### src/rtl/axi4mm_write_master.sv
// axi4mm_write_master
//   Issues one complete AXI4 write transaction (AW, W burst, B) per accepted
//   command. FIXED, INCR and WRAP bursts are supported. Illegal commands are
//   rejected with a cmd_err pulse and cause no bus activity. One transaction
//   may be outstanding at a time.
//
// Ports
//   aclk, aresetn                 clock, asynchronous active-low reset
//   cmd_valid/ready, cmd_addr,
//   cmd_len, cmd_burst            burst command from the channel controller
//   s_data, s_strb, s_valid/ready beat stream, passed straight through to W
//   aw*                           AXI write address channel
//   w*                            AXI write data channel
//   bid, bresp, bvalid, bready    AXI write response channel
//   done                          one-cycle pulse after the B handshake
//   status                        bresp of last transaction, SLVERR on ID mismatch
//   cmd_err                       one-cycle pulse after a rejected command
module axi4mm_write_master #(
  parameter int DATA_WIDTH = 32,
  parameter int ADDR_WIDTH = 20,
  parameter int ID_WIDTH   = 2
) (
  input  logic                    aclk,
  input  logic                    aresetn,
  input  logic                    cmd_valid,
  output logic                    cmd_ready,
  input  logic [ADDR_WIDTH-1:0]   cmd_addr,
  input  logic [7:0]              cmd_len,
  input  logic [1:0]              cmd_burst,
  input  logic [DATA_WIDTH-1:0]   s_data,
  input  logic [DATA_WIDTH/8-1:0] s_strb,
  input  logic                    s_valid,
  output logic                    s_ready,
  output logic                    awvalid,
  input  logic                    awready,
  output logic [ID_WIDTH-1:0]     awid,
  output logic [ADDR_WIDTH-1:0]   awaddr,
  output logic [7:0]              awlen,
  output logic [2:0]              awsize,
  output logic [1:0]              awburst,
  output logic                    wvalid,
  input  logic                    wready,
  output logic                    wlast,
  output logic [DATA_WIDTH-1:0]   wdata,
  output logic [DATA_WIDTH/8-1:0] wstrb,
  input  logic [ID_WIDTH-1:0]     bid,
  input  logic [1:0]              bresp,
  input  logic                    bvalid,
  output logic                    bready,
  output logic                    done,
  output logic [1:0]              status,
  output logic                    cmd_err
);

  localparam int         BYTES = DATA_WIDTH / 8;
  localparam logic [2:0] SIZE  = 3'($clog2(BYTES));

  typedef enum logic [1:0] {S_IDLE, S_ADDR, S_DATA, S_RESP} state_t;

  state_t                r_state;
  state_t                w_state_next;
  logic [ADDR_WIDTH-1:0] r_awaddr;
  logic [7:0]            r_awlen;
  logic [1:0]            r_awburst;
  logic [7:0]            r_beat_cnt;
  logic [ID_WIDTH-1:0]   r_txn_cnt;
  logic [1:0]            r_status;
  logic                  r_done;
  logic                  r_cmd_err;
  logic                  r_cmd_ready;

  logic        w_cmd_fire;
  logic        w_aw_fire;
  logic        w_w_fire;
  logic        w_b_fire;
  logic        w_last_beat;
  logic        w_wvalid;
  logic        w_misaligned;
  logic        w_wrap_bad;
  logic        w_fixed_bad;
  logic        w_incr_bad;
  logic        w_illegal;
  logic [31:0] w_incr_end;

  // r_cmd_ready is only ever high in IDLE, so it doubles as the IDLE qualifier.
  assign w_cmd_fire  = cmd_valid && r_cmd_ready;
  assign w_aw_fire   = (r_state == S_ADDR) && awready;
  assign w_w_fire    = w_wvalid && wready;
  assign w_b_fire    = (r_state == S_RESP) && bvalid;
  assign w_last_beat = (r_beat_cnt == r_awlen);

  // Command legality checks.
  assign w_incr_end   = 32'(cmd_addr[11:0]) + ((32'(cmd_len) + 32'd1) * 32'(BYTES));
  assign w_misaligned = (cmd_addr & ADDR_WIDTH'(BYTES - 1)) != '0;
  assign w_wrap_bad   = (cmd_burst == 2'd2) &&
                        !((cmd_len == 8'd1) || (cmd_len == 8'd3) ||
                          (cmd_len == 8'd7) || (cmd_len == 8'd15));
  assign w_fixed_bad  = (cmd_burst == 2'd0) && (cmd_len > 8'd15);
  assign w_incr_bad   = (cmd_burst == 2'd1) && (w_incr_end > 32'd4096);
  assign w_illegal    = (cmd_burst == 2'd3) || w_misaligned || w_wrap_bad ||
                        w_fixed_bad || w_incr_bad;

  // State register
  always_ff @(posedge aclk or negedge aresetn) begin
    if (!aresetn) r_state <= S_IDLE;
    else          r_state <= w_state_next;
  end

  // Next-state logic
  always_comb begin
    w_state_next = r_state;
    case (r_state)
      S_IDLE: if (w_cmd_fire && !w_illegal)  w_state_next = S_ADDR;
      S_ADDR: if (w_aw_fire)                 w_state_next = S_DATA;
      S_DATA: if (w_w_fire && w_last_beat)   w_state_next = S_RESP;
      S_RESP: if (bvalid)                    w_state_next = S_IDLE;
      default:                               w_state_next = S_IDLE;
    endcase
  end

  // Output logic: W is a pure passthrough gated by the DATA state.
  always_comb begin
    w_wvalid = (r_state == S_DATA) && s_valid;
    wvalid   = w_wvalid;
    s_ready  = (r_state == S_DATA) && wready;
    wlast    = w_wvalid && w_last_beat;
    awvalid  = (r_state == S_ADDR);
    bready   = (r_state == S_RESP);
  end

  // Datapath registers
  always_ff @(posedge aclk or negedge aresetn) begin
    if (!aresetn) begin
      r_awaddr    <= '0;
      r_awlen     <= '0;
      r_awburst   <= '0;
      r_beat_cnt  <= '0;
      r_txn_cnt   <= '0;
      r_status    <= '0;
      r_done      <= 1'b0;
      r_cmd_err   <= 1'b0;
      r_cmd_ready <= 1'b0;
    end else begin
      r_done    <= w_b_fire;
      r_cmd_err <= w_cmd_fire && w_illegal;
      // Held low during the done cycle so the next command lands after done.
      r_cmd_ready <= (w_state_next == S_IDLE) && !w_b_fire;
      if (w_cmd_fire && !w_illegal) begin
        r_awaddr  <= cmd_addr;
        r_awlen   <= cmd_len;
        r_awburst <= cmd_burst;
      end
      if (w_aw_fire)     r_beat_cnt <= '0;
      else if (w_w_fire) r_beat_cnt <= r_beat_cnt + 8'd1;
      if (w_b_fire) begin
        r_status  <= (bid == r_txn_cnt) ? bresp : 2'b10;
        r_txn_cnt <= r_txn_cnt + 1'b1;
      end
    end
  end

  assign cmd_ready = r_cmd_ready;
  assign awid      = r_txn_cnt;
  assign awaddr    = r_awaddr;
  assign awlen     = r_awlen;
  assign awsize    = SIZE;
  assign awburst   = r_awburst;
  assign wdata     = s_data;
  assign wstrb     = s_strb;
  assign done      = r_done;
  assign status    = r_status;
  assign cmd_err   = r_cmd_err;

endmodule

### config.mk
export PLATFORM = asap7
export DESIGN_NAME = axi4mm_write_master
export DESIGN_NICKNAME = d
export VERILOG_FILES = /design/src/rtl/axi4mm_write_master.sv
export SDC_FILE = /design/constraint.sdc
export NUM_CORES = 1
export LEC_CHECK = 0
export BUFFER_PORTS_ARGS = -buffer_cell BUFx2_ASAP7_75t_R
export CAP_MARGIN = 20
export CORE_ASPECT_RATIO = 1.25
export CORE_UTILIZATION = 30
export CORNER = BC
export DETAILED_ROUTE_END_ITERATION = 7
export GPL_ROUTABILITY_DRIVEN = 1
export GPL_TIMING_DRIVEN = 0
export SETUP_SLACK_MARGIN = 5.0
export SLEW_MARGIN = 15
export SYNTH_ARGS = -nofsm -noshare
export SYNTH_HDL_FRONTEND = slang
export SYNTH_SLANG_ARGS = --single-unit
### constraint.sdc
# times in ps, capacitances in fF
create_clock -name aclk -period 490 [get_ports aclk]
set_input_delay 49 -clock aclk [delete_from_list [all_inputs] [get_ports aclk]]
set_output_delay 49 -clock aclk [all_outputs]
set_load 5 [all_outputs]
### asap7_excerpts/config.mk
# Some lines of asap7/config.mk
# A value set with ?= is a default, which the design's own settings replace.
export DONT_USE_CELLS          = *x1p*_ASAP7* *xp*_ASAP7*
export DONT_USE_CELLS          += SDF* ICG*
export IO_PLACER_H             ?= M4
export IO_PLACER_V             ?= M5
export PLACE_DENSITY ?= 0.60
export MIN_ROUTING_LAYER       ?= M2
export MIN_CLK_ROUTING_LAYER   ?= M4
export MAX_ROUTING_LAYER       ?= M7
### asap7_excerpts/tech.lef
# Some lines of asap7/lef/asap7_tech_1x_201209.lef
LAYER M1
  TYPE ROUTING ;
  DIRECTION VERTICAL ;
  PITCH 0.036 ;
  WIDTH 0.018 ;
END M1
LAYER M2
  TYPE ROUTING ;
  DIRECTION HORIZONTAL ;
  WIDTH 0.018 ;
  PITCH 0.045 0.036 ;
END M2
LAYER M3
  TYPE ROUTING ;
  DIRECTION VERTICAL ;
  PITCH 0.036 ;
  WIDTH 0.018 ;
END M3
LAYER M4
  TYPE ROUTING ;
  DIRECTION HORIZONTAL ;
  PITCH 0.048 ;
  WIDTH 0.024 ;
END M4
LAYER M5
  TYPE ROUTING ;
  DIRECTION VERTICAL ;
  PITCH 0.048 ;
  WIDTH 0.024 ;
END M5
LAYER M6
  TYPE ROUTING ;
  DIRECTION HORIZONTAL ;
  PITCH 0.064 ;
  WIDTH 0.032 ;
END M6
LAYER M7
  TYPE ROUTING ;
  DIRECTION VERTICAL ;
  PITCH 0.064 ;
  WIDTH 0.032 ;
  TYPE ROUTING ;
  DIRECTION VERTICAL ;
END M7
# Some lines of asap7/lef/asap7sc7p5t_28_R_1x_220121a.lef
SITE asap7sc7p5t
  CLASS CORE ;
  SIZE 0.054 BY 0.270 ;
END asap7sc7p5t
### asap7_excerpts/setRC.tcl
# Some lines of asap7/setRC.tcl
# kohm/um and fF/um, for estimates until the routed wires are extracted.
set_layer_rc -layer M2 -resistance 4.62311E-02 -capacitance 1.84542E-01
set_layer_rc -layer M3 -resistance 3.63251E-02 -capacitance 1.53955E-01
set_layer_rc -layer M4 -resistance 2.03083E-02 -capacitance 1.89434E-01
set_layer_rc -layer M5 -resistance 1.93005E-02 -capacitance 1.71593E-01
set_layer_rc -layer M6 -resistance 1.18619E-02 -capacitance 1.76146E-01
set_layer_rc -layer M7 -resistance 1.25311E-02 -capacitance 1.47030E-01
set_wire_rc -signal -resistance 3.23151E-02 -capacitance 1.73323E-01
set_wire_rc -clock -resistance 5.13971E-02 -capacitance 1.44549E-01
### asap7_excerpts/cells.lib
/* Excerpt of the cell library that the flow read, with its values unchanged. Cells: for some kinds
   of gate, the type with the most instances after synthesis (run 1). Some cells of the worst setup
   path after synthesis (run 1) are included. Some of that path's arcs have their delay table, with
   only the index points near the path's slews and loads. Where several tables fit an arc's edges,
   the slowest sets its delay; tables that set no delay on this path are left out. All files have
   the units and conditions of the first. Everything else is left out. */
/* asap7/lib/NLDM/asap7sc7p5t_AO_RVT_FF_nldm_211120.lib.gz */
library (asap7sc7p5t_AO_RVT_FF_nldm_211120) {
  delay_model : table_lookup;
  capacitive_load_unit (1,ff);
  leakage_power_unit : "1pW";
  time_unit : "1ps";
  voltage_unit : "1V";
  input_threshold_pct_fall : 50;
  input_threshold_pct_rise : 50;
  nom_temperature : 0;
  nom_voltage : 0.77;
  output_threshold_pct_fall : 50;
  output_threshold_pct_rise : 50;
  slew_lower_threshold_pct_fall : 10;
  slew_lower_threshold_pct_rise : 10;
  slew_upper_threshold_pct_fall : 90;
  slew_upper_threshold_pct_rise : 90;
  operating_conditions (PVT_0P77V_0C) {
    process : 1;
    temperature : 0;
    voltage : 0.77;
  }
  lu_table_template (delay_template_7x7_x1) {
    variable_1 : input_net_transition;
    variable_2 : total_output_net_capacitance;
  }
  cell (AO21x2_ASAP7_75t_R) {
    area : 0.10206;
    pin (Y) {
      direction : output;
      function : "(A1 * A2) + (B)";
      timing () {
        related_pin : "A1";
        timing_sense : positive_unate;
        timing_type : combinational;
        cell_rise (delay_template_7x7_x1) {
          index_1 ("5, 10, 20");
          index_2 ("2.88, 5.76, 11.52");
          values ( \
            "17.5119, 21.8727, 29.8052", \
            "18.4379, 22.793, 30.7305", \
            "20.1772, 24.5338, 32.458" \
          );
        }
      }
    }
    pin (A1) {
      direction : input;
      capacitance : 0.619635;
      rise_capacitance : 0.619635;
      fall_capacitance : 0.612907;
    }
    pin (A2) {
      direction : input;
      capacitance : 0.635558;
      rise_capacitance : 0.635482;
      fall_capacitance : 0.635558;
    }
    pin (B) {
      direction : input;
      capacitance : 0.635811;
      rise_capacitance : 0.628616;
      fall_capacitance : 0.635811;
    }
  }
}
/* asap7/lib/NLDM/asap7sc7p5t_INVBUF_RVT_FF_nldm_220122.lib.gz */
library (asap7sc7p5t_INVBUF_RVT_FF_nldm_211120) {
  cell (BUFx2_ASAP7_75t_R) {
    area : 0.0729;
    leakage_power () {
      value : 86.9786;
    }
    pin (Y) {
      direction : output;
      function : "A";
    }
    pin (A) {
      direction : input;
      capacitance : 0.577042;
      rise_capacitance : 0.577042;
      fall_capacitance : 0.576706;
    }
  }
  cell (INVx1_ASAP7_75t_R) {
    area : 0.04374;
    leakage_power () {
      value : 32.6162;
    }
    pin (Y) {
      direction : output;
      function : "!A";
    }
    pin (A) {
      direction : input;
      capacitance : 0.683716;
      rise_capacitance : 0.683678;
      fall_capacitance : 0.683716;
    }
  }
}
/* asap7/lib/NLDM/asap7sc7p5t_OA_RVT_FF_nldm_211120.lib.gz */
library (asap7sc7p5t_OA_RVT_FF_nldm_211120) {
  lu_table_template (delay_template_7x7_x1) {
    variable_1 : input_net_transition;
    variable_2 : total_output_net_capacitance;
  }
  cell (OAI22x1_ASAP7_75t_R) {
    area : 0.1458;
    pin (Y) {
      direction : output;
      function : "(!A1 * !A2) + (!B1 * !B2)";
      timing () {
        related_pin : "B1";
        timing_sense : negative_unate;
        timing_type : combinational;
        when : "(A1 * !A2 * !B2)";
        cell_fall (delay_template_7x7_x1) {
          index_1 ("5, 10");
          index_2 ("0.72, 1.44, 2.88");
          values ( \
            "7.47174, 8.94624, 11.8601", \
            "8.48095, 9.97192, 12.9081" \
          );
        }
      }
    }
    pin (A1) {
      direction : input;
      capacitance : 1.19764;
      rise_capacitance : 1.18129;
      fall_capacitance : 1.19764;
    }
    pin (A2) {
      direction : input;
      capacitance : 1.33519;
      rise_capacitance : 1.33519;
      fall_capacitance : 1.33423;
    }
    pin (B1) {
      direction : input;
      capacitance : 1.10439;
      rise_capacitance : 1.10301;
      fall_capacitance : 1.10439;
    }
    pin (B2) {
      direction : input;
      capacitance : 1.24926;
      rise_capacitance : 1.24926;
      fall_capacitance : 1.23281;
    }
  }
}
/* asap7/lib/NLDM/asap7sc7p5t_SIMPLE_RVT_FF_nldm_211120.lib.gz */
library (asap7sc7p5t_SIMPLE_RVT_FF_nldm_250407) {
  lu_table_template (delay_template_7x7) {
    variable_1 : input_net_transition;
    variable_2 : total_output_net_capacitance;
  }
  cell (AND2x2_ASAP7_75t_R) {
    area : 0.08748;
    cell_leakage_power : 91.3895;
    leakage_power () {
      value : 91.3895;
    }
    pin (Y) {
      direction : output;
      function : "(A * B)";
    }
    pin (A) {
      direction : input;
      capacitance : 0.565527;
      rise_capacitance : 0.565527;
      fall_capacitance : 0.554236;
    }
    pin (B) {
      direction : input;
      capacitance : 0.577011;
      rise_capacitance : 0.576139;
      fall_capacitance : 0.577011;
    }
  }
  cell (AND4x1_ASAP7_75t_R) {
    area : 0.10206;
    pin (Y) {
      direction : output;
      function : "(A * B * C * D)";
      timing () {
        related_pin : "D";
        timing_sense : positive_unate;
        timing_type : combinational;
        cell_rise (delay_template_7x7) {
          index_1 ("5, 10, 20");
          index_2 ("0.72, 1.44");
          values ( \
            "21.5407, 24.4278", \
            "22.1376, 25.022", \
            "23.1777, 26.0617" \
          );
        }
      }
    }
    pin (A) {
      direction : input;
      capacitance : 0.65759;
      rise_capacitance : 0.656388;
      fall_capacitance : 0.65759;
    }
    pin (B) {
      direction : input;
      capacitance : 0.613859;
      rise_capacitance : 0.613859;
      fall_capacitance : 0.603316;
    }
    pin (C) {
      direction : input;
      capacitance : 0.612111;
      rise_capacitance : 0.612111;
      fall_capacitance : 0.600632;
    }
    pin (D) {
      direction : input;
      capacitance : 0.630056;
      rise_capacitance : 0.630056;
      fall_capacitance : 0.617848;
    }
  }
  cell (NAND2x1_ASAP7_75t_R) {
    area : 0.08748;
    pin (Y) {
      direction : output;
      function : "(!A) + (!B)";
      timing () {
        related_pin : "B";
        timing_sense : negative_unate;
        timing_type : combinational;
        cell_fall (delay_template_7x7) {
          index_1 ("10, 20, 40");
          index_2 ("0.72, 1.44, 2.88");
          values ( \
            "6.2146, 8.04685, 11.0664", \
            "7.52647, 9.95867, 13.8238", \
            "9.01385, 12.2779, 17.3905" \
          );
        }
      }
    }
    pin (A) {
      direction : input;
      capacitance : 1.07898;
      rise_capacitance : 1.07898;
      fall_capacitance : 1.04531;
    }
    pin (B) {
      direction : input;
      capacitance : 1.08055;
      rise_capacitance : 1.07894;
      fall_capacitance : 1.08055;
    }
  }
  cell (NOR2x1_ASAP7_75t_R) {
    area : 0.08748;
    pin (Y) {
      direction : output;
      function : "(!A * !B)";
      timing () {
        related_pin : "B";
        timing_sense : negative_unate;
        timing_type : combinational;
        cell_rise (delay_template_7x7) {
          index_1 ("10, 20");
          index_2 ("1.44, 2.88");
          values ( \
            "9.4301, 13.2457", \
            "11.9025, 16.3684" \
          );
        }
      }
    }
    pin (A) {
      direction : input;
      capacitance : 1.08944;
      rise_capacitance : 1.05275;
      fall_capacitance : 1.08944;
    }
    pin (B) {
      direction : input;
      capacitance : 1.10419;
      rise_capacitance : 1.10419;
      fall_capacitance : 1.10223;
    }
  }
  cell (OR5x1_ASAP7_75t_R) {
    area : 0.11664;
    pin (Y) {
      direction : output;
      function : "(A) + (B) + (C) + (D) + (E)";
      timing () {
        related_pin : "C";
        timing_sense : positive_unate;
        timing_type : combinational;
        cell_fall (delay_template_7x7) {
          index_1 ("5, 10, 20, 40");
          index_2 ("1.44, 2.88, 5.76");
          values ( \
            "32.9143, 38.0693, 46.563", \
            "33.8577, 39.0094, 47.5047", \
            "35.6496, 40.7989, 49.2955", \
            "38.9704, 44.1566, 52.6885" \
          );
        }
      }
    }
    pin (A) {
      direction : input;
      capacitance : 0.56734;
      rise_capacitance : 0.56734;
      fall_capacitance : 0.565436;
    }
    pin (B) {
      direction : input;
      capacitance : 0.522478;
      rise_capacitance : 0.511084;
      fall_capacitance : 0.522478;
    }
    pin (C) {
      direction : input;
      capacitance : 0.520474;
      rise_capacitance : 0.508527;
      fall_capacitance : 0.520474;
    }
    pin (D) {
      direction : input;
      capacitance : 0.52088;
      rise_capacitance : 0.508005;
      fall_capacitance : 0.52088;
    }
    pin (E) {
      direction : input;
      capacitance : 0.561649;
      rise_capacitance : 0.547954;
      fall_capacitance : 0.561649;
    }
  }
  cell (XNOR2x2_ASAP7_75t_R) {
    area : 0.16038;
    pin (Y) {
      direction : output;
      function : "(A * B) + (!A * !B)";
      timing () {
        related_pin : "B";
        timing_sense : negative_unate;
        timing_type : combinational;
        when : "!A";
        cell_fall (delay_template_7x7) {
          index_1 ("20, 40");
          index_2 ("2.88, 5.76");
          values ( \
            "30.2613, 34.5213", \
            "32.8804, 37.1038" \
          );
        }
      }
    }
    pin (A) {
      direction : input;
      capacitance : 1.08224;
      rise_capacitance : 1.07583;
      fall_capacitance : 1.08224;
    }
    pin (B) {
      direction : input;
      capacitance : 1.01434;
      rise_capacitance : 1.01434;
      fall_capacitance : 0.918217;
    }
  }
}
/* asap7/lib/NLDM/asap7sc7p5t_SEQ_RVT_FF_nldm_220123.lib */
library (asap7sc7p5t_SEQ_RVT_FF_nldm_220123) {
  cell (DFFASRHQNx1_ASAP7_75t_R) {
    area : 0.37908;
    leakage_power () {
      value : 190.671;
    }
    pin (QN) {
      direction : output;
      function : "IQN";
    }
    pin (CLK) {
      direction : input;
      capacitance : 0.503152;
      rise_capacitance : 0.503152;
      fall_capacitance : 0.502958;
    }
    pin (D) {
      direction : input;
      capacitance : 0.623429;
      rise_capacitance : 0.623429;
      fall_capacitance : 0.620511;
    }
    pin (RESETN) {
      direction : input;
      capacitance : 0.802909;
      rise_capacitance : 0.802909;
      fall_capacitance : 0.800303;
    }
    pin (SETN) {
      direction : input;
      capacitance : 1.16446;
      rise_capacitance : 1.16211;
      fall_capacitance : 1.16446;
    }
    ff (IQN,IQNN) {
      clear : "!SETN";
      clocked_on : "CLK";
      next_state : "!D";
      preset : "!RESETN";
    }
  }
}
# Yosys cells after proc, flatten, opt, wreduce, memory -nomap -nowiden
# Index checks and enable logic that the tools add are counted.
[word_totals] mem_bits_ro=0 ram_bits=0 n_memories=0 latchBits=0 in_bits=77 register_bits=47 elab_cells=65 output_inout_bits=81
[classes] muxes=8 mul=0 eq_ne=12 order_cmp=2 bitwise=0 add_sub_neg=4 n_reduce_logical=29 shift=0 div_mod_pow=0
[op_table] operator="$reduce_bool 20->1" n=1
[op_table] operator="$mux 8" n=2
[op_table] operator="$logic_and 1x1->1" n=14
[op_table] operator="$add 12x11->13" n=1
[op_table] operator="$gt 13x13->1 const B" n=1
[op_table] operator="$mux 2" n=5
[op_table] operator="$add 8x1->9 const B" n=1
[op_table] operator="$add 8x1->8 const B" n=1
[op_table] operator="$eq 2x2->1 const B" n=4
[op_table] operator="$eq 8x1->1 const B" n=1
[op_table] operator="$eq 8x2->1 const B" n=1
[op_table] operator="$eq 8x3->1 const B" n=1
[op_table] operator="$eq 8x4->1 const B" n=1
[op_table] operator="$eq 8x8->1" n=1
[op_table] operator="$gt 8x4->1 const B" n=1
[op_table] operator="$pmux 2 s4" n=1
[op_table] operator="$logic_or 1x1->1" n=7
[op_table] operator="$logic_not 2->1" n=3
[op_table] operator="$eq 2x1->1 const B" n=2
[op_table] operator="$logic_not 1->1" n=3
[op_table] operator="$add 2x1->2 const B" n=1
[op_table] operator="$eq 2x2->1" n=1
[op_table] operator="$reduce_bool 2->1" n=1

# Depth between registers and ports, before layout
# Gate-level depths: netlist (run 1).
[logic_depth] ltp_word=15 mapped_depth=17 depth_no_buf=15

# Worst setup path before layout (run 1)
# OpenSTA, ideal clock, no wires.
[synth_timing] kind="input port to flip-flop" start="input port cmd_len[2]" end="register r_awaddr[12] (netlist: awaddr[12])" n_path_buf=2 required_time_ps=475.3 setup_slack_ps=63.5 setup_time_ps=14.7 t_arrival_ps=411.8 path_stages=17 path_cell_list="BUFx3 > AND5x1 > XNOR2x2 > XNOR2x2 > AND4x2 > OA21x2 > OA33x2 > OAI22x1 > NOR2x1 > FAx1 > NAND2x1 > OR5x1 > AOI221x1 > AND4x1 > AO21x2 > BUFx3 > AO22x2"
[synth_via] elab_chain_cells=11 word_cells_on_any_way=20 classes_between="add/sub (2); order compare (2); eq/ne (4); reduce/logical (12)"
[synth_rtl] element="start, declared" line_no="28" rtl="input logic [7:0] cmd_len,"
[synth_rtl] element="parallel branches: the longest is 8 deep, another holds $add 12x11->13"
[synth_rtl] element="$logic_or 1x1->1 *" line_no="101" rtl="w_fixed_bad || w_incr_bad;"
[synth_rtl] element="$logic_not 1->1 *" line_no="148" rtl="if (w_cmd_fire && !w_illegal) begin"
[synth_rtl] element="$logic_and 1x1->1 *" line_no="148"
[synth_rtl] element="end signal, assigned" line_no="149" rtl="r_awaddr <= cmd_addr;"
[synth_rtl] element="end, declared" line_no="62" rtl="logic [ADDR_WIDTH-1:0] r_awaddr;"
# Mark *: on every way between the ends.
# A chain may end at the register's enable or synchronous reset.

# Final worst setup path (run 1)
[layout_timing] start="input port cmd_len[2]" end="register r_awlen[7] (netlist: awlen[7])"
[layout_via] elab_chain_cells=11 word_cells_on_any_way=20 classes_between="add/sub (2); order compare (2); eq/ne (4); reduce/logical (12)"
[layout_rtl] element="parallel branches: the longest is 8 deep, another holds $add 12x11->13"
[layout_rtl] element="$logic_or 1x1->1 *" line_no="101"
[layout_rtl] element="$logic_not 1->1 *" line_no="148"
[layout_rtl] element="$logic_and 1x1->1 *" line_no="148"
[layout_rtl] element="end signal, assigned" line_no="150" rtl="r_awlen <= cmd_len;"
[layout_rtl] element="end, declared" line_no="63" rtl="logic [7:0] r_awlen;"
# Marked as above.

# Cells and area after synthesis (run 1), for the excerpt's cell types
[synth_cell_usage] cell="INVx1" n=53 area_um2=2.318
[synth_cell_usage] cell="DFFASRHQNx1" n=47 area_um2=17.817
[synth_cell_usage] cell="BUFx2" n=42 area_um2=3.062
[synth_cell_usage] cell="AND2x2" n=25 area_um2=2.187
[synth_cell_usage] cell="XNOR2x2" n=21 area_um2=3.368
[synth_cell_usage] cell="NAND2x1" n=17 area_um2=1.487
[synth_cell_usage] cell="AND4x1" n=8 area_um2=0.816
[synth_cell_usage] cell="NOR2x1" n=7 area_um2=0.612
[synth_cell_usage] cell="OR5x1" n=4 area_um2=0.467
[synth_cell_usage] cell="OAI22x1" n=1 area_um2=0.146
[synth_cell_usage] cell="AO21x2" n=1 area_um2=0.102
[synth_cell_usage] cell="other types (32)" n=133 area_um2=16.023
[synth_cell_usage] cell="all cells" n=359 area_um2=48.406

# Cell delays on the worst setup path before layout (run 1)
# OpenSTA, ideal clock, no wires.
[synth_launch] kind="input port to flip-flop" input_arrival_ps=49.0
[synth_path_arcs] cell="BUFx3" arc="A->Y" edges="rise->rise" input_slew_ps=0.0 load_cap_fF=7.46 arc_delay_ps=16.2 out_arrival_ps=65.2
[synth_path_arcs] cell="AND5x1" arc="C->Y" edges="rise->rise" input_slew_ps=17.9 load_cap_fF=2.10 arc_delay_ps=34.0 out_arrival_ps=99.2
[synth_path_arcs] cell="XNOR2x2" arc="B->Y" edges="rise->fall" input_slew_ps=20.2 load_cap_fF=2.96 arc_delay_ps=30.4 out_arrival_ps=129.6
[synth_path_arcs] cell="XNOR2x2" arc="B->Y" edges="fall->rise" input_slew_ps=12.4 load_cap_fF=1.14 arc_delay_ps=21.9 out_arrival_ps=151.5
[synth_path_arcs] cell="AND4x2" arc="C->Y" edges="rise->rise" input_slew_ps=8.1 load_cap_fF=3.71 arc_delay_ps=31.3 out_arrival_ps=182.8
[synth_path_arcs] cell="OA21x2" arc="A1->Y" edges="rise->rise" input_slew_ps=19.1 load_cap_fF=0.61 arc_delay_ps=18.3 out_arrival_ps=201.1
[synth_path_arcs] cell="OA33x2" arc="B1->Y" edges="rise->rise" input_slew_ps=6.5 load_cap_fF=1.10 arc_delay_ps=19.3 out_arrival_ps=220.4
[synth_path_arcs] cell="OAI22x1" arc="B1->Y" edges="rise->fall" input_slew_ps=8.5 load_cap_fF=1.10 arc_delay_ps=9.0 out_arrival_ps=229.4
[synth_path_arcs] cell="NOR2x1" arc="B->Y" edges="fall->rise" input_slew_ps=11.5 load_cap_fF=2.24 arc_delay_ps=12.0 out_arrival_ps=241.3
[synth_path_arcs] cell="FAx1" arc="B->SN" edges="rise->rise" input_slew_ps=17.3 load_cap_fF=1.08 arc_delay_ps=32.1 out_arrival_ps=273.5
[synth_path_arcs] cell="NAND2x1" arc="B->Y" edges="rise->fall" input_slew_ps=31.4 load_cap_fF=0.52 arc_delay_ps=7.6 out_arrival_ps=281.0
[synth_path_arcs] cell="OR5x1" arc="C->Y" edges="fall->fall" input_slew_ps=10.1 load_cap_fF=1.90 arc_delay_ps=35.5 out_arrival_ps=316.6
[synth_path_arcs] cell="AOI221x1" arc="C->Y" edges="fall->rise" input_slew_ps=17.7 load_cap_fF=0.63 arc_delay_ps=12.0 out_arrival_ps=328.5
[synth_path_arcs] cell="AND4x1" arc="D->Y" edges="rise->rise" input_slew_ps=15.8 load_cap_fF=1.23 arc_delay_ps=24.8 out_arrival_ps=353.3
[synth_path_arcs] cell="AO21x2" arc="A1->Y" edges="rise->rise" input_slew_ps=13.6 load_cap_fF=3.84 arc_delay_ps=20.5 out_arrival_ps=373.8
[synth_path_arcs] cell="BUFx3" arc="A->Y" edges="rise->rise" input_slew_ps=15.5 load_cap_fF=6.15 arc_delay_ps=19.5 out_arrival_ps=393.4
[synth_path_arcs] cell="AO22x2" arc="A2->Y" edges="rise->rise" input_slew_ps=15.5 load_cap_fF=0.62 arc_delay_ps=18.5 out_arrival_ps=411.8
[synth_path_end] t_arrival_ps=411.8 required_time_ps=475.3 setup_slack_ps=63.5

==> results of run 1 <==
==> cell families (layout without fill, tap and decap cells) <==
family	after synthesis	after routing	share of synthesized area [%]
buffers and inverters	103	226	13.2
xor gates and xnor gates	30	30	9.97
adders and majority gates	4	4	1.39
and+or+nand+nor	109	109	21.1
AOI/OAI and AO/OA	64	64	17.4
other	2	50	0.181
DFF	47	47	36.8
==> power groups by stage <==
stage,Combinational [mW],Clock [mW],Sequential [mW]
2_1_floorplan,0.364,0,0.274
3_3_place_gp,0.474,0,0.279
4_1_cts,0.479,0.0805,0.275
5_1_grt,0.495,0.0849,0.279
3_5_place_dp,0.477,0,0.280
6_report,0.474,0.0782,0.275
==> path summary, 6_finish.rpt <==
| check | from | end | slack, ps | cells after the start |
|---|---|---|---|---|
| max | cmd_len[2] | awlen[7]$_DFFE_PN0P_ | 66 | 18 |
| min reg2reg | status[1]$_DFFE_PN0P_ | status[1]$_DFFE_PN0P_ | 39 | 1 |
| max reg2reg | r_state[0]$_DFF_PN0_ | r_beat_cnt[7]$_DFFE_PN0P_ | 224 | 8 |
| min in group asynchronous | aresetn | status[0]$_DFFE_PN0P_ | 30 | 1 |
| min | cmd_addr[18] | awaddr[18]$_DFFE_PN0P_ | 15 | 3 |
| max in group asynchronous | aresetn | awaddr[13]$_DFFE_PN0P_ | 424 | 1 |
==> layout make-up <==
| cell class | count | area [µm²] |
|---|---|---|
| flip-flops and latches | 47 | 17.8 |
| well taps | 104 | 3.03 |
| plain buffers | 50 | 4.05 |
| clock buffers | 5 | 0.510 |
| repair buffers | 115 | 8.38 |
| inverters | 53 | 2.32 |
| tie cells | 50 | 2.19 |
| fillers | 845 | 95.8 |
| clock inverters | 3 | 0.233 |
| multi-input cells | 207 | 24.1 |
==> layout by cell type (no fill, tap or decap), types with 3 or more instances in the layout <==
| master | netlist | routed |
|---|---|---|
| XNOR2x2 | 21 | 21 |
| OR3x1 | 7 | 7 |
| OR4x1 | 5 | 5 |
| AND4x1 | 8 | 8 |
| AND3x1 | 21 | 21 |
| NAND2x1 | 17 | 17 |
| AO32x1 | 10 | 10 |
| AO22x2 | 15 | 15 |
| OR2x2 | 7 | 7 |
| AND2x2 | 25 | 25 |
| INVx1 | 53 | 53 |
| XOR2x2 | 8 | 8 |
| AOI211x1 | 3 | 3 |
| BUFx3 | 3 | 3 |
| OR5x1 | 4 | 4 |
| BUFx6f | 5 | 5 |
| DFFASRHQNx1 | 47 | 47 |
| AOI21x1 | 4 | 4 |
| AOI22x1 | 3 | 3 |
| NOR2x1 | 7 | 7 |
| NAND3x1 | 3 | 3 |
| AOI221x1 | 3 | 3 |
| OA21x2 | 6 | 6 |
| TIEHIx1 | 1 | 48 |
| AO21x1 | 7 | 7 |
| BUFx4 | 0 | 5 |
| BUFx2 | 42 | 157 |
==> state kept, by name, summed over array words and instances (netlist names) <==
register / count
awaddr: 20
awlen: 8
r_beat_cnt: 8
awburst: 2
awid: 2
r_state: 2
status: 2
cmd_err: 1
cmd_ready: 1
done: 1
==> tightest hold or removal path, stage by stage <==
cell     delay, ps
BUFx2           10
INVx1            6
AOI22x1          6
==> per-layer routing <==
metal | global-route usage (%) | part of all wire [%]
M2 | 13.7 | 36
M3 | 13.2 | 48
M4 | 2.83 | 11
M5 | 1.93 | 5.0
M6 | 0 | 0
M7 | 0 | 0
==> metrics by stage <==
| stage | instance area, µm² | worst slack (ps) |
|---|---|---|
| 3_5_place_dp | 61.9 | 22.1 |
| 2_1_floorplan | 50.5 | 63.5 |
| 3_3_place_gp | 61.9 | 23.4 |
| 6_report | 62.7 | 66.4 |
| 5_1_grt | 62.7 | 56.0 |
| 4_1_cts | 62.7 | 67.1 |
==> metrics.md, run 1 <==
| Metric | Value |
|---|---|
| Slew margin rel. | `48.8%` |
| WP data arrival | `454 ps` |
| CTS H-tree lvls | `2` |
| WP buf/inv | `3` |
| Internal | `0.483 mW` |
| Post-CTS setup buffer count | `0` |
| Die ar. | `216 µm²` |
| Final worst path period need | `424 ps` |
| Top-area cell type share of the netlist area | `36.8%` |
| DRT M2 WL | `419 µm` |
| Synthesized cell area | `48.4 µm²` |
| CP Data Required Time | `520 ps` |
| M3 wire len | `556 µm` |
| Primary FF master, synth | `DFFASRHQNx1` |
| CTS max path bufs | `2` |
| Die Wd | `13.4 µm` |
| Yosys reg bits | `47` |
| # Max-Cap Violations | `0` |
| Placed Cells | `626` |
| Global-route wire length before repair | `1.82 mm` |
| First-pass detailed-route iteration total | `3` |
| Hold Path Class | `in2reg` |
| Post-DP HPWL | `981 µm` |
| Number of antenna diodes | `0` |
| Gpl congestion | `0.519` |
| Routed wire length per instance | `1.83 µm` |
| CP Cell Sequence | `BUFx2 -> BUFx3 -> AND5x1 -> XNOR2x2 -> XNOR2x2 -> AND4x2 -> OA21x2 -> OA33x2 -> OAI22x1 -> NOR2x1 -> FAx1 -> NAND2x1 -> OR5x1 -> AOI221x1 -> AND4x1 -> AO21x2 -> BUFx3 -> AO22x2` |
| Switching part of the total | `41.7%` |
| Pin count of the biggest net entering global routing | `48` |
| Hold_buf cts | `0` |
| Critical Path Start Type | `input pin` |
| Top post-synthesis cells by area | `DFFASRHQNx1 (37%), XNOR2x2 (7.0%), BUFx2 (6.3%)` |
| Core footprint | `158 µm²` |
| Post_cts resized | `0` |
| Die Y | `16.2 µm` |
| Worst skew pair latency | `44 ps` |
| Seq/Total Area, Yosys | `36.8%` |
| Ys async rst share | `100%` |
| Starting density of the core | `30.5%` |
| Maximum vdd drop | `4.96 mV` |
| Part of the power in registers | `33.2%` |
| DRT antenna net count | `0` |
| Slew of the pin with the lowest slew margin | `164 ps` |
| Post-synthesis instance total | `359` |
| Final core occ | `39.5%` |
| Port bufs | `115` |
| Pwr Total | `0.827 mW` |
| Fin nets | `608` |
| RSZ-0062 raised after global routing | `no` |
| Routed Wire Length | `1.16 mm` |
| Max Freq | `2.36 GHz` |
| Max Slew Vio Count | `0` |
| Period utilization | `86.5%` |
| Crit path max fanout | `10` |
| Post-synth top area cell | `DFFASRHQNx1` |
| Avg Cell Area, Syn | `0.135 µm²` |
| Sw Pwr | `0.344 mW` |
| Setup crit end kind | `flip-flop` |
| Crit Path Class | `in2reg` |
| Total congestion overflow | `0` |
| CP max stage delay | `37 ps` |
| # DRC | `0` |
| Total GRT Usage | `6.48%` |
| Fin. Hold Viols | `0` |
| Site Rows | `52` |
| Vias | `3835` |
| Pleak | `33.0 nW` |
| Final Non-Filler Cells | `634` |
| Cts bufs inserted | `5` |
| Clock root buffer | `BUFx4` |
| Iter 0 DRT Violations | `65` |
| Hold_ws | `14.5 ps` |
| Comb pwr share | `57.3%` |
| Area grow syn2layout | `29.5%` |
| Pwr dens | `13200 mW/mm²` |
| Setup_tns | `0 ps` |
| Critical path's top delay family | `simple AND/OR/NAND/NOR gates` |
| TritonCTS clock tree | `done` |
| Unique masters post-synth | `43` |
| CTS clk-pin slew, worst paths | `20 ps` |
| Clock power share | `9.5%` |
| Top-count cell post-synth | `INVx1` |
| Vias in the first global route | `3742` |
| Share of layout cells above drive strength 1 | `50.4%` |
| WL M4 | `125 µm` |
| Synth warn | `1` |
| CTS sink count | `47` |
| Post-Route Skew | `2.71 ps` |
| Post-synth top cells | `INVx1 (53), DFFASRHQNx1 (47), BUFx2 (42)` |
| I/O pin cnt | `158` |
| Outcome | `complete, no violations` |
| Slowest CP cell | `OR5x1` |
| Setup violators final | `0` |
| DR vias/cell | `6.05` |
Note: power is estimated with default switching activity, not from simulation.
==> run 2: changes to the inputs <==
--- a/config.mk
+++ b/config.mk
@@ -10,6 +10,7 @@
 export CORE_ASPECT_RATIO = 1.25
 export CORE_UTILIZATION = 30
 export CORNER = BC
+export CTS_BUF_LIST = BUFx8_ASAP7_75t_R
 export DETAILED_ROUTE_END_ITERATION = 7
 export GPL_ROUTABILITY_DRIVEN = 1
 export GPL_TIMING_DRIVEN = 0
==> run 2 against run 1 <==
Effect of this change: cell count stayed put; die area stayed put; first-iteration DRC count is 6.2% higher; sequential share of layout area is 0.16 points lower; total power is 3.0% higher; non-clock buffer count stayed put; register-to-register slack hardly changed; largest power group unchanged.
==> metrics.md, run 2 (same netlist as run 1, synthesis figures left out) <==
| Metric | Value |
|---|---|
| Setup WS pre-CTS | `22.1 ps` |
| Gpl congestion | `0.519` |
| CTS clk-pin slew, worst paths | `14 ps` |
| Maximum vdd drop | `5.22 mV` |
| Die ar. | `216 µm²` |
| Site Rows | `52` |
| Post-DP HPWL | `981 µm` |
| Cts bufs inserted | `5` |
| Iter 0 DRT Violations | `69` |
| Port bufs | `115` |
| Period utilization | `87.9%` |
| CTS sink count | `47` |
| Commonest non-fill, non-tap cell in the layout | `BUFx2` |
| Setup_tns | `0 ps` |
| Post_cts resized | `0` |
| DR vias/cell | `6.05` |
| # DRC | `0` |
| WP data arrival | `454 ps` |
| Most frequent cells in the layout | `BUFx2 (157), INVx1 (53), TIEHIx1 (48)` |
| Hold Path Class | `in2reg` |
| Die Wd | `13.4 µm` |
| Slew of the pin with the lowest slew margin | `165 ps` |
| Routed wire length per instance | `1.83 µm` |
| # Max-Cap Violations | `0` |
| Critical Path Start Type | `input pin` |
| Share of layout cells above drive strength 1 | `50.4%` |
| Setup crit end kind | `flip-flop` |
| CTS max path bufs | `2` |
| Pleak | `33.4 nW` |
| CTS H-tree lvls | `2` |
| Fin nets | `608` |
| Post-Route Skew | `2.20 ps` |
| Vias | `3833` |
| Hold_ws | `22.2 ps` |
| Global-route wire length before repair | `1.82 mm` |
| Number of antenna diodes | `0` |
| Slew margin rel. | `48.4%` |
| Vias in the first global route | `3748` |
| First-pass detailed-route iteration total | `3` |
| Final worst path period need | `431 ps` |
| I/O pin cnt | `158` |
| Crit path max fanout | `10` |
| Fin. Hold Viols | `0` |
| Hold_buf cts | `0` |
| Pwr dens | `13500 mW/mm²` |
| Worst skew pair latency | `38 ps` |
| TritonCTS clock tree | `done` |
| Total congestion overflow | `0` |
| Fin worst setup slack | `59.1 ps` |
| Clock root buffer | `BUFx8` |
| Register-to-register setup slack | `224 ps` |
| DRT antenna net count | `0` |
| Final core occ | `39.8%` |
| RSZ-0062 raised after global routing | `no` |
| Starting density of the core | `30.5%` |
| Area grow syn2layout | `30.2%` |
| Total GRT Usage | `6.47%` |
| Post-CTS setup buffer count | `0` |
| Pin count of the biggest net entering global routing | `48` |
| Largest register FFs | `20` |
| Outcome | `complete, no violations` |
| Crit Path Class | `in2reg` |
| Max Freq | `2.32 GHz` |
| CP Data Required Time | `514 ps` |
| Routed Wire Length | `1.16 mm` |
| Core footprint | `158 µm²` |
| Max Slew Vio Count | `0` |
| Setup violators final | `0` |
| Die Y | `16.2 µm` |
## run 2: changes by cell type in the layout (fill, tap and decap cells not counted)
cell	before	now
BUFx4	5	0
BUFx8	0	5
## run 2: worst max-delay path, cell delays in order
cell and delay, ps:
BUFx2 11, BUFx3 20, AND5x1 35, XNOR2x2 31
XNOR2x2 23, AND4x2 33, OA21x2 20, OA33x2 20
OAI22x1 9, NOR2x1 13, FAx1 35, NAND2x1 9
OR5x1 37, AOI221x1 14, AND4x1 26, AO21x2 22
BUFx3 22, AO22x2 21
## run 2: through the flow
stage	instance area (µm²)	std cells	power [mW]
2_1_floorplan	50.5	407	0.638
3_5_place_dp	61.9	626	0.757
5_1_grt	63.0	634	0.883
6_report	63.0	634	0.852
4_1_cts	63.0	634	0.860
3_3_place_gp	61.9	626	0.753
## run 2: layout make-up
class | instances | area (µm²)
multi-input cells | 207 | 24.1
plain buffers | 50 | 4.05
clock buffers | 5 | 0.875
tie cells | 50 | 2.19
fillers | 841 | 95.4
clock inverters | 3 | 0.233
inverters | 53 | 2.32
flip-flops and latches | 47 | 17.8
well taps | 104 | 3.03
repair buffers | 115 | 8.38
## run 2: path summary, 6_finish.rpt
check,from,endpoint,cells past startpoint
setup / recovery,cmd_len[2],awaddr[14]$_DFFE_PN0P_,18
hold / removal,cmd_addr[18],awaddr[18]$_DFFE_PN0P_,3
setup reg to reg,r_state[0]$_DFF_PN0_,r_beat_cnt[7]$_DFFE_PN0P_,8
hold reg to reg,status[1]$_DFFE_PN0P_,status[1]$_DFFE_PN0P_,1
max in group asynchronous,aresetn,awaddr[13]$_DFFE_PN0P_,1
min in group asynchronous,aresetn,status[0]$_DFFE_PN0P_,1
## run 2: report_power, final
part | switching (mW) | total (mW) | leakage, nW | internal (mW)
Sequential | 0.0448 | 0.276 | 5.19 | 0.231
Clock | 0.0520 | 0.102 | 0.924 | 0.0498
Combinational | 0.250 | 0.474 | 27.3 | 0.224
## run 2: metal layers
metal	vias to the layer above	wire [µm]	global-route usage (%)
M6	0	0	0
M5	0	58	1.93
M7	-	0	0
M2	2014	418	13.7
M3	277	556	13.2
M4	82	125	2.78
M1	1460	-	-
==> run 3: changes to the inputs <==
--- a/config.mk
+++ b/config.mk
@@ -14,8 +14,10 @@
 export DETAILED_ROUTE_END_ITERATION = 7
 export GPL_ROUTABILITY_DRIVEN = 1
 export GPL_TIMING_DRIVEN = 0
+export REMOVE_ABC_BUFFERS = 1
 export SETUP_SLACK_MARGIN = 5.0
 export SLEW_MARGIN = 15
 export SYNTH_ARGS = -nofsm -noshare
 export SYNTH_HDL_FRONTEND = slang
 export SYNTH_SLANG_ARGS = --single-unit
+export TNS_END_PERCENT = 100
==> run 3 against run 2 <==
Effect of this change: clock power increased by 5%; total power down 2.7%; clock skew shrank 0.20 ps; register-to-register slack hardly changed; sequential power hardly changed; critical path depth is 2 lower; cell count decreased by 13%; non-clock buffer count shrank 83; fmax decreased by 6.4%; setup slack lost 29 ps; largest power group unchanged; highest routed layer is now M7.
==> metrics.md, run 3 (same netlist as run 1, synthesis figures left out) <==
| Metric | Value |
|---|---|
| Outcome | `complete, no violations` |
| Starting density of the core | `30.5%` |
| I/O pin cnt | `158` |
| Die ar. | `216 µm²` |
| Hold_buf cts | `0` |
| Hold Path Class | `in2reg` |
| WP buf/inv | `1` |
| CTS max path bufs | `2` |
| Fin nets | `525` |
| Max Freq | `2.17 GHz` |
| TritonCTS clock tree | `done` |
| Vias | `3563` |
| Routed Wire Length | `1.23 mm` |
| FF+latch area | `17.8 µm²` |
| Most frequent cells in the layout | `BUFx2 (82), INVx1 (53), TIEHIx1 (48)` |
| Post_cts resized | `0` |
| Area of the multi-input gates | `24.1 µm²` |
| Slew of the pin with the lowest slew margin | `164 ps` |
| Die Y | `16.2 µm` |
| Fillers | `766` |
| Final worst path period need | `460 ps` |
| Pleak | `28.6 nW` |
| Setup violators final | `0` |
| Iter 0 DRT Violations | `65` |
| Pwr dens | `14600 mW/mm²` |
| Site Rows | `52` |
| Critical Path Start Type | `input pin` |
| Core footprint | `158 µm²` |
| Post-Route Skew | `2.00 ps` |
| Post-CTS setup buffer count | `0` |
| Max Slew Vio Count | `0` |
| Maximum vdd drop | `4.94 mV` |
| DR vias/cell | `6.47` |
| Vias in the first global route | `3480` |
| Slew margin rel. | `48.9%` |
| CP max stage delay | `48 ps` |
| Top cell by count, worst path | `AND4x2` |
| Worst skew pair latency | `37 ps` |
| Routed wire length per instance | `2.24 µm` |
| Gpl congestion | `0.542` |
| Die Wd | `13.4 µm` |
| Largest register FFs | `20` |
| WP data arrival | `483 ps` |
| RSZ-0062 raised after global routing | `no` |
| Period utilization | `93.9%` |
| Clock root buffer | `BUFx8` |
| First-pass detailed-route iteration total | `4` |
| Global-route wire length before repair | `1.87 mm` |
| DRT antenna net count | `0` |
| # Max-Cap Violations | `0` |
| Cts bufs inserted | `5` |
| CTS clk-pin slew, worst paths | `14 ps` |
| # DRC | `0` |
| Total GRT Usage | `6.89%` |
| CTS H-tree lvls | `2` |
| Crit path max fanout | `31` |
| Fin. Hold Viols | `0` |
| CTS sink count | `47` |
| Number of antenna diodes | `0` |
| Critical path's top delay family | `simple AND/OR/NAND/NOR gates` |
| Pwr Total | `0.828 mW` |
| Port bufs | `82` |
| CP Cell Sequence | `BUFx2 -> AND4x2 -> XOR2x2 -> XOR2x1 -> AND4x2 -> OA21x2 -> OA33x2 -> OAI22x1 -> NOR2x1 -> FAx1 -> NAND2x1 -> OR5x1 -> AOI221x1 -> AND4x1 -> AO21x2 -> AO32x1` |
| Final core occ | `35.7%` |
| Share of layout cells above drive strength 1 | `41.2%` |
| Post-DP HPWL | `953 µm` |
| CP Data Required Time | `513 ps` |
| Slowest CP cell | `AO21x2` |
| Total congestion overflow | `0` |
| Pin count of the biggest net entering global routing | `48` |
| Crit Path Class | `in2reg` |
| Area grow syn2layout | `17.0%` |
| Setup crit end kind | `flip-flop` |
| Commonest non-fill, non-tap cell in the layout | `BUFx2` |
[run 3: power breakdown]
part	switching, mW	internal [mW]
combinational	0.234	0.213
sequential	0.0437	0.231
clock	0.0502	0.0572
[run 3: worst reg2reg max path: stages, from the launching register on]
cell	delay, ps
DFFASRHQNx1	54
INVx1	18
OR4x1	34
OR3x1	28
OR2x2	26
OR4x1	34
OR2x2	22
XOR2x2	24
AND2x2	14
[run 3: per-layer routing]
metal / GRT usage [%] / routed length, µm / vias to the layer above
M3: 12.3 / 521 / 204
M1: - / - / 1294
M7: 0 / 1 / -
M2: 12.2 / 387 / 1873
M4: 4.06 / 147 / 120
M5: 3.67 / 113 / 62
M6: 3.42 / 61 / 10
[run 3: path summary, 6_finish.rpt]
path | startpoint | to | slack (ps) | depth (start not counted)
max | cmd_len[1] | awaddr[10]$_DFFE_PN0P_ | 30 | 16
max reg2reg | r_state[0]$_DFF_PN0_ | r_beat_cnt[7]$_DFFE_PN0P_ | 224 | 8
min reg2reg | status[1]$_DFFE_PN0P_ | status[1]$_DFFE_PN0P_ | 39 | 1
max in group asynchronous | aresetn | r_beat_cnt[0]$_DFFE_PN0P_ | 419 | 1
min | cmd_addr[18] | awaddr[18]$_DFFE_PN0P_ | 22 | 3
min in group asynchronous | aresetn | awaddr[8]$_DFFE_PN0P_ | 39 | 1
[run 3: area by class of cell]
class	count	share of cell area [%]
Inverter	53	4.09
Sequential cell	47	31.5
Clock inverter	2	0.232
Tie cell	50	3.86
Multi-Input combinational cell	207	42.6
Timing Repair Buffer	82	10.6
Clock buffer	6	1.85
Tap cell	104	5.35
[run 3: metrics by stage]
| step | TNS (ps) | std cells | setup WS, ps | cell area, µm² | hold slack, ps |
|---|---|---|---|---|---|
| 2_1_floorplan | 0 | 357 | 63.9 | 46.5 | 32.1 |
| 3_3_place_gp | -2.59 | 543 | -0.781 | 55.5 | 38.3 |
| 3_5_place_dp | -17.8 | 543 | -2.65 | 55.5 | 39.6 |
| 4_1_cts | 0 | 551 | 36.6 | 56.6 | 21.1 |
| 5_1_grt | 0 | 551 | 17.5 | 56.6 | 21.5 |
| 6_report | 0 | 551 | 29.9 | 56.6 | 21.7 |
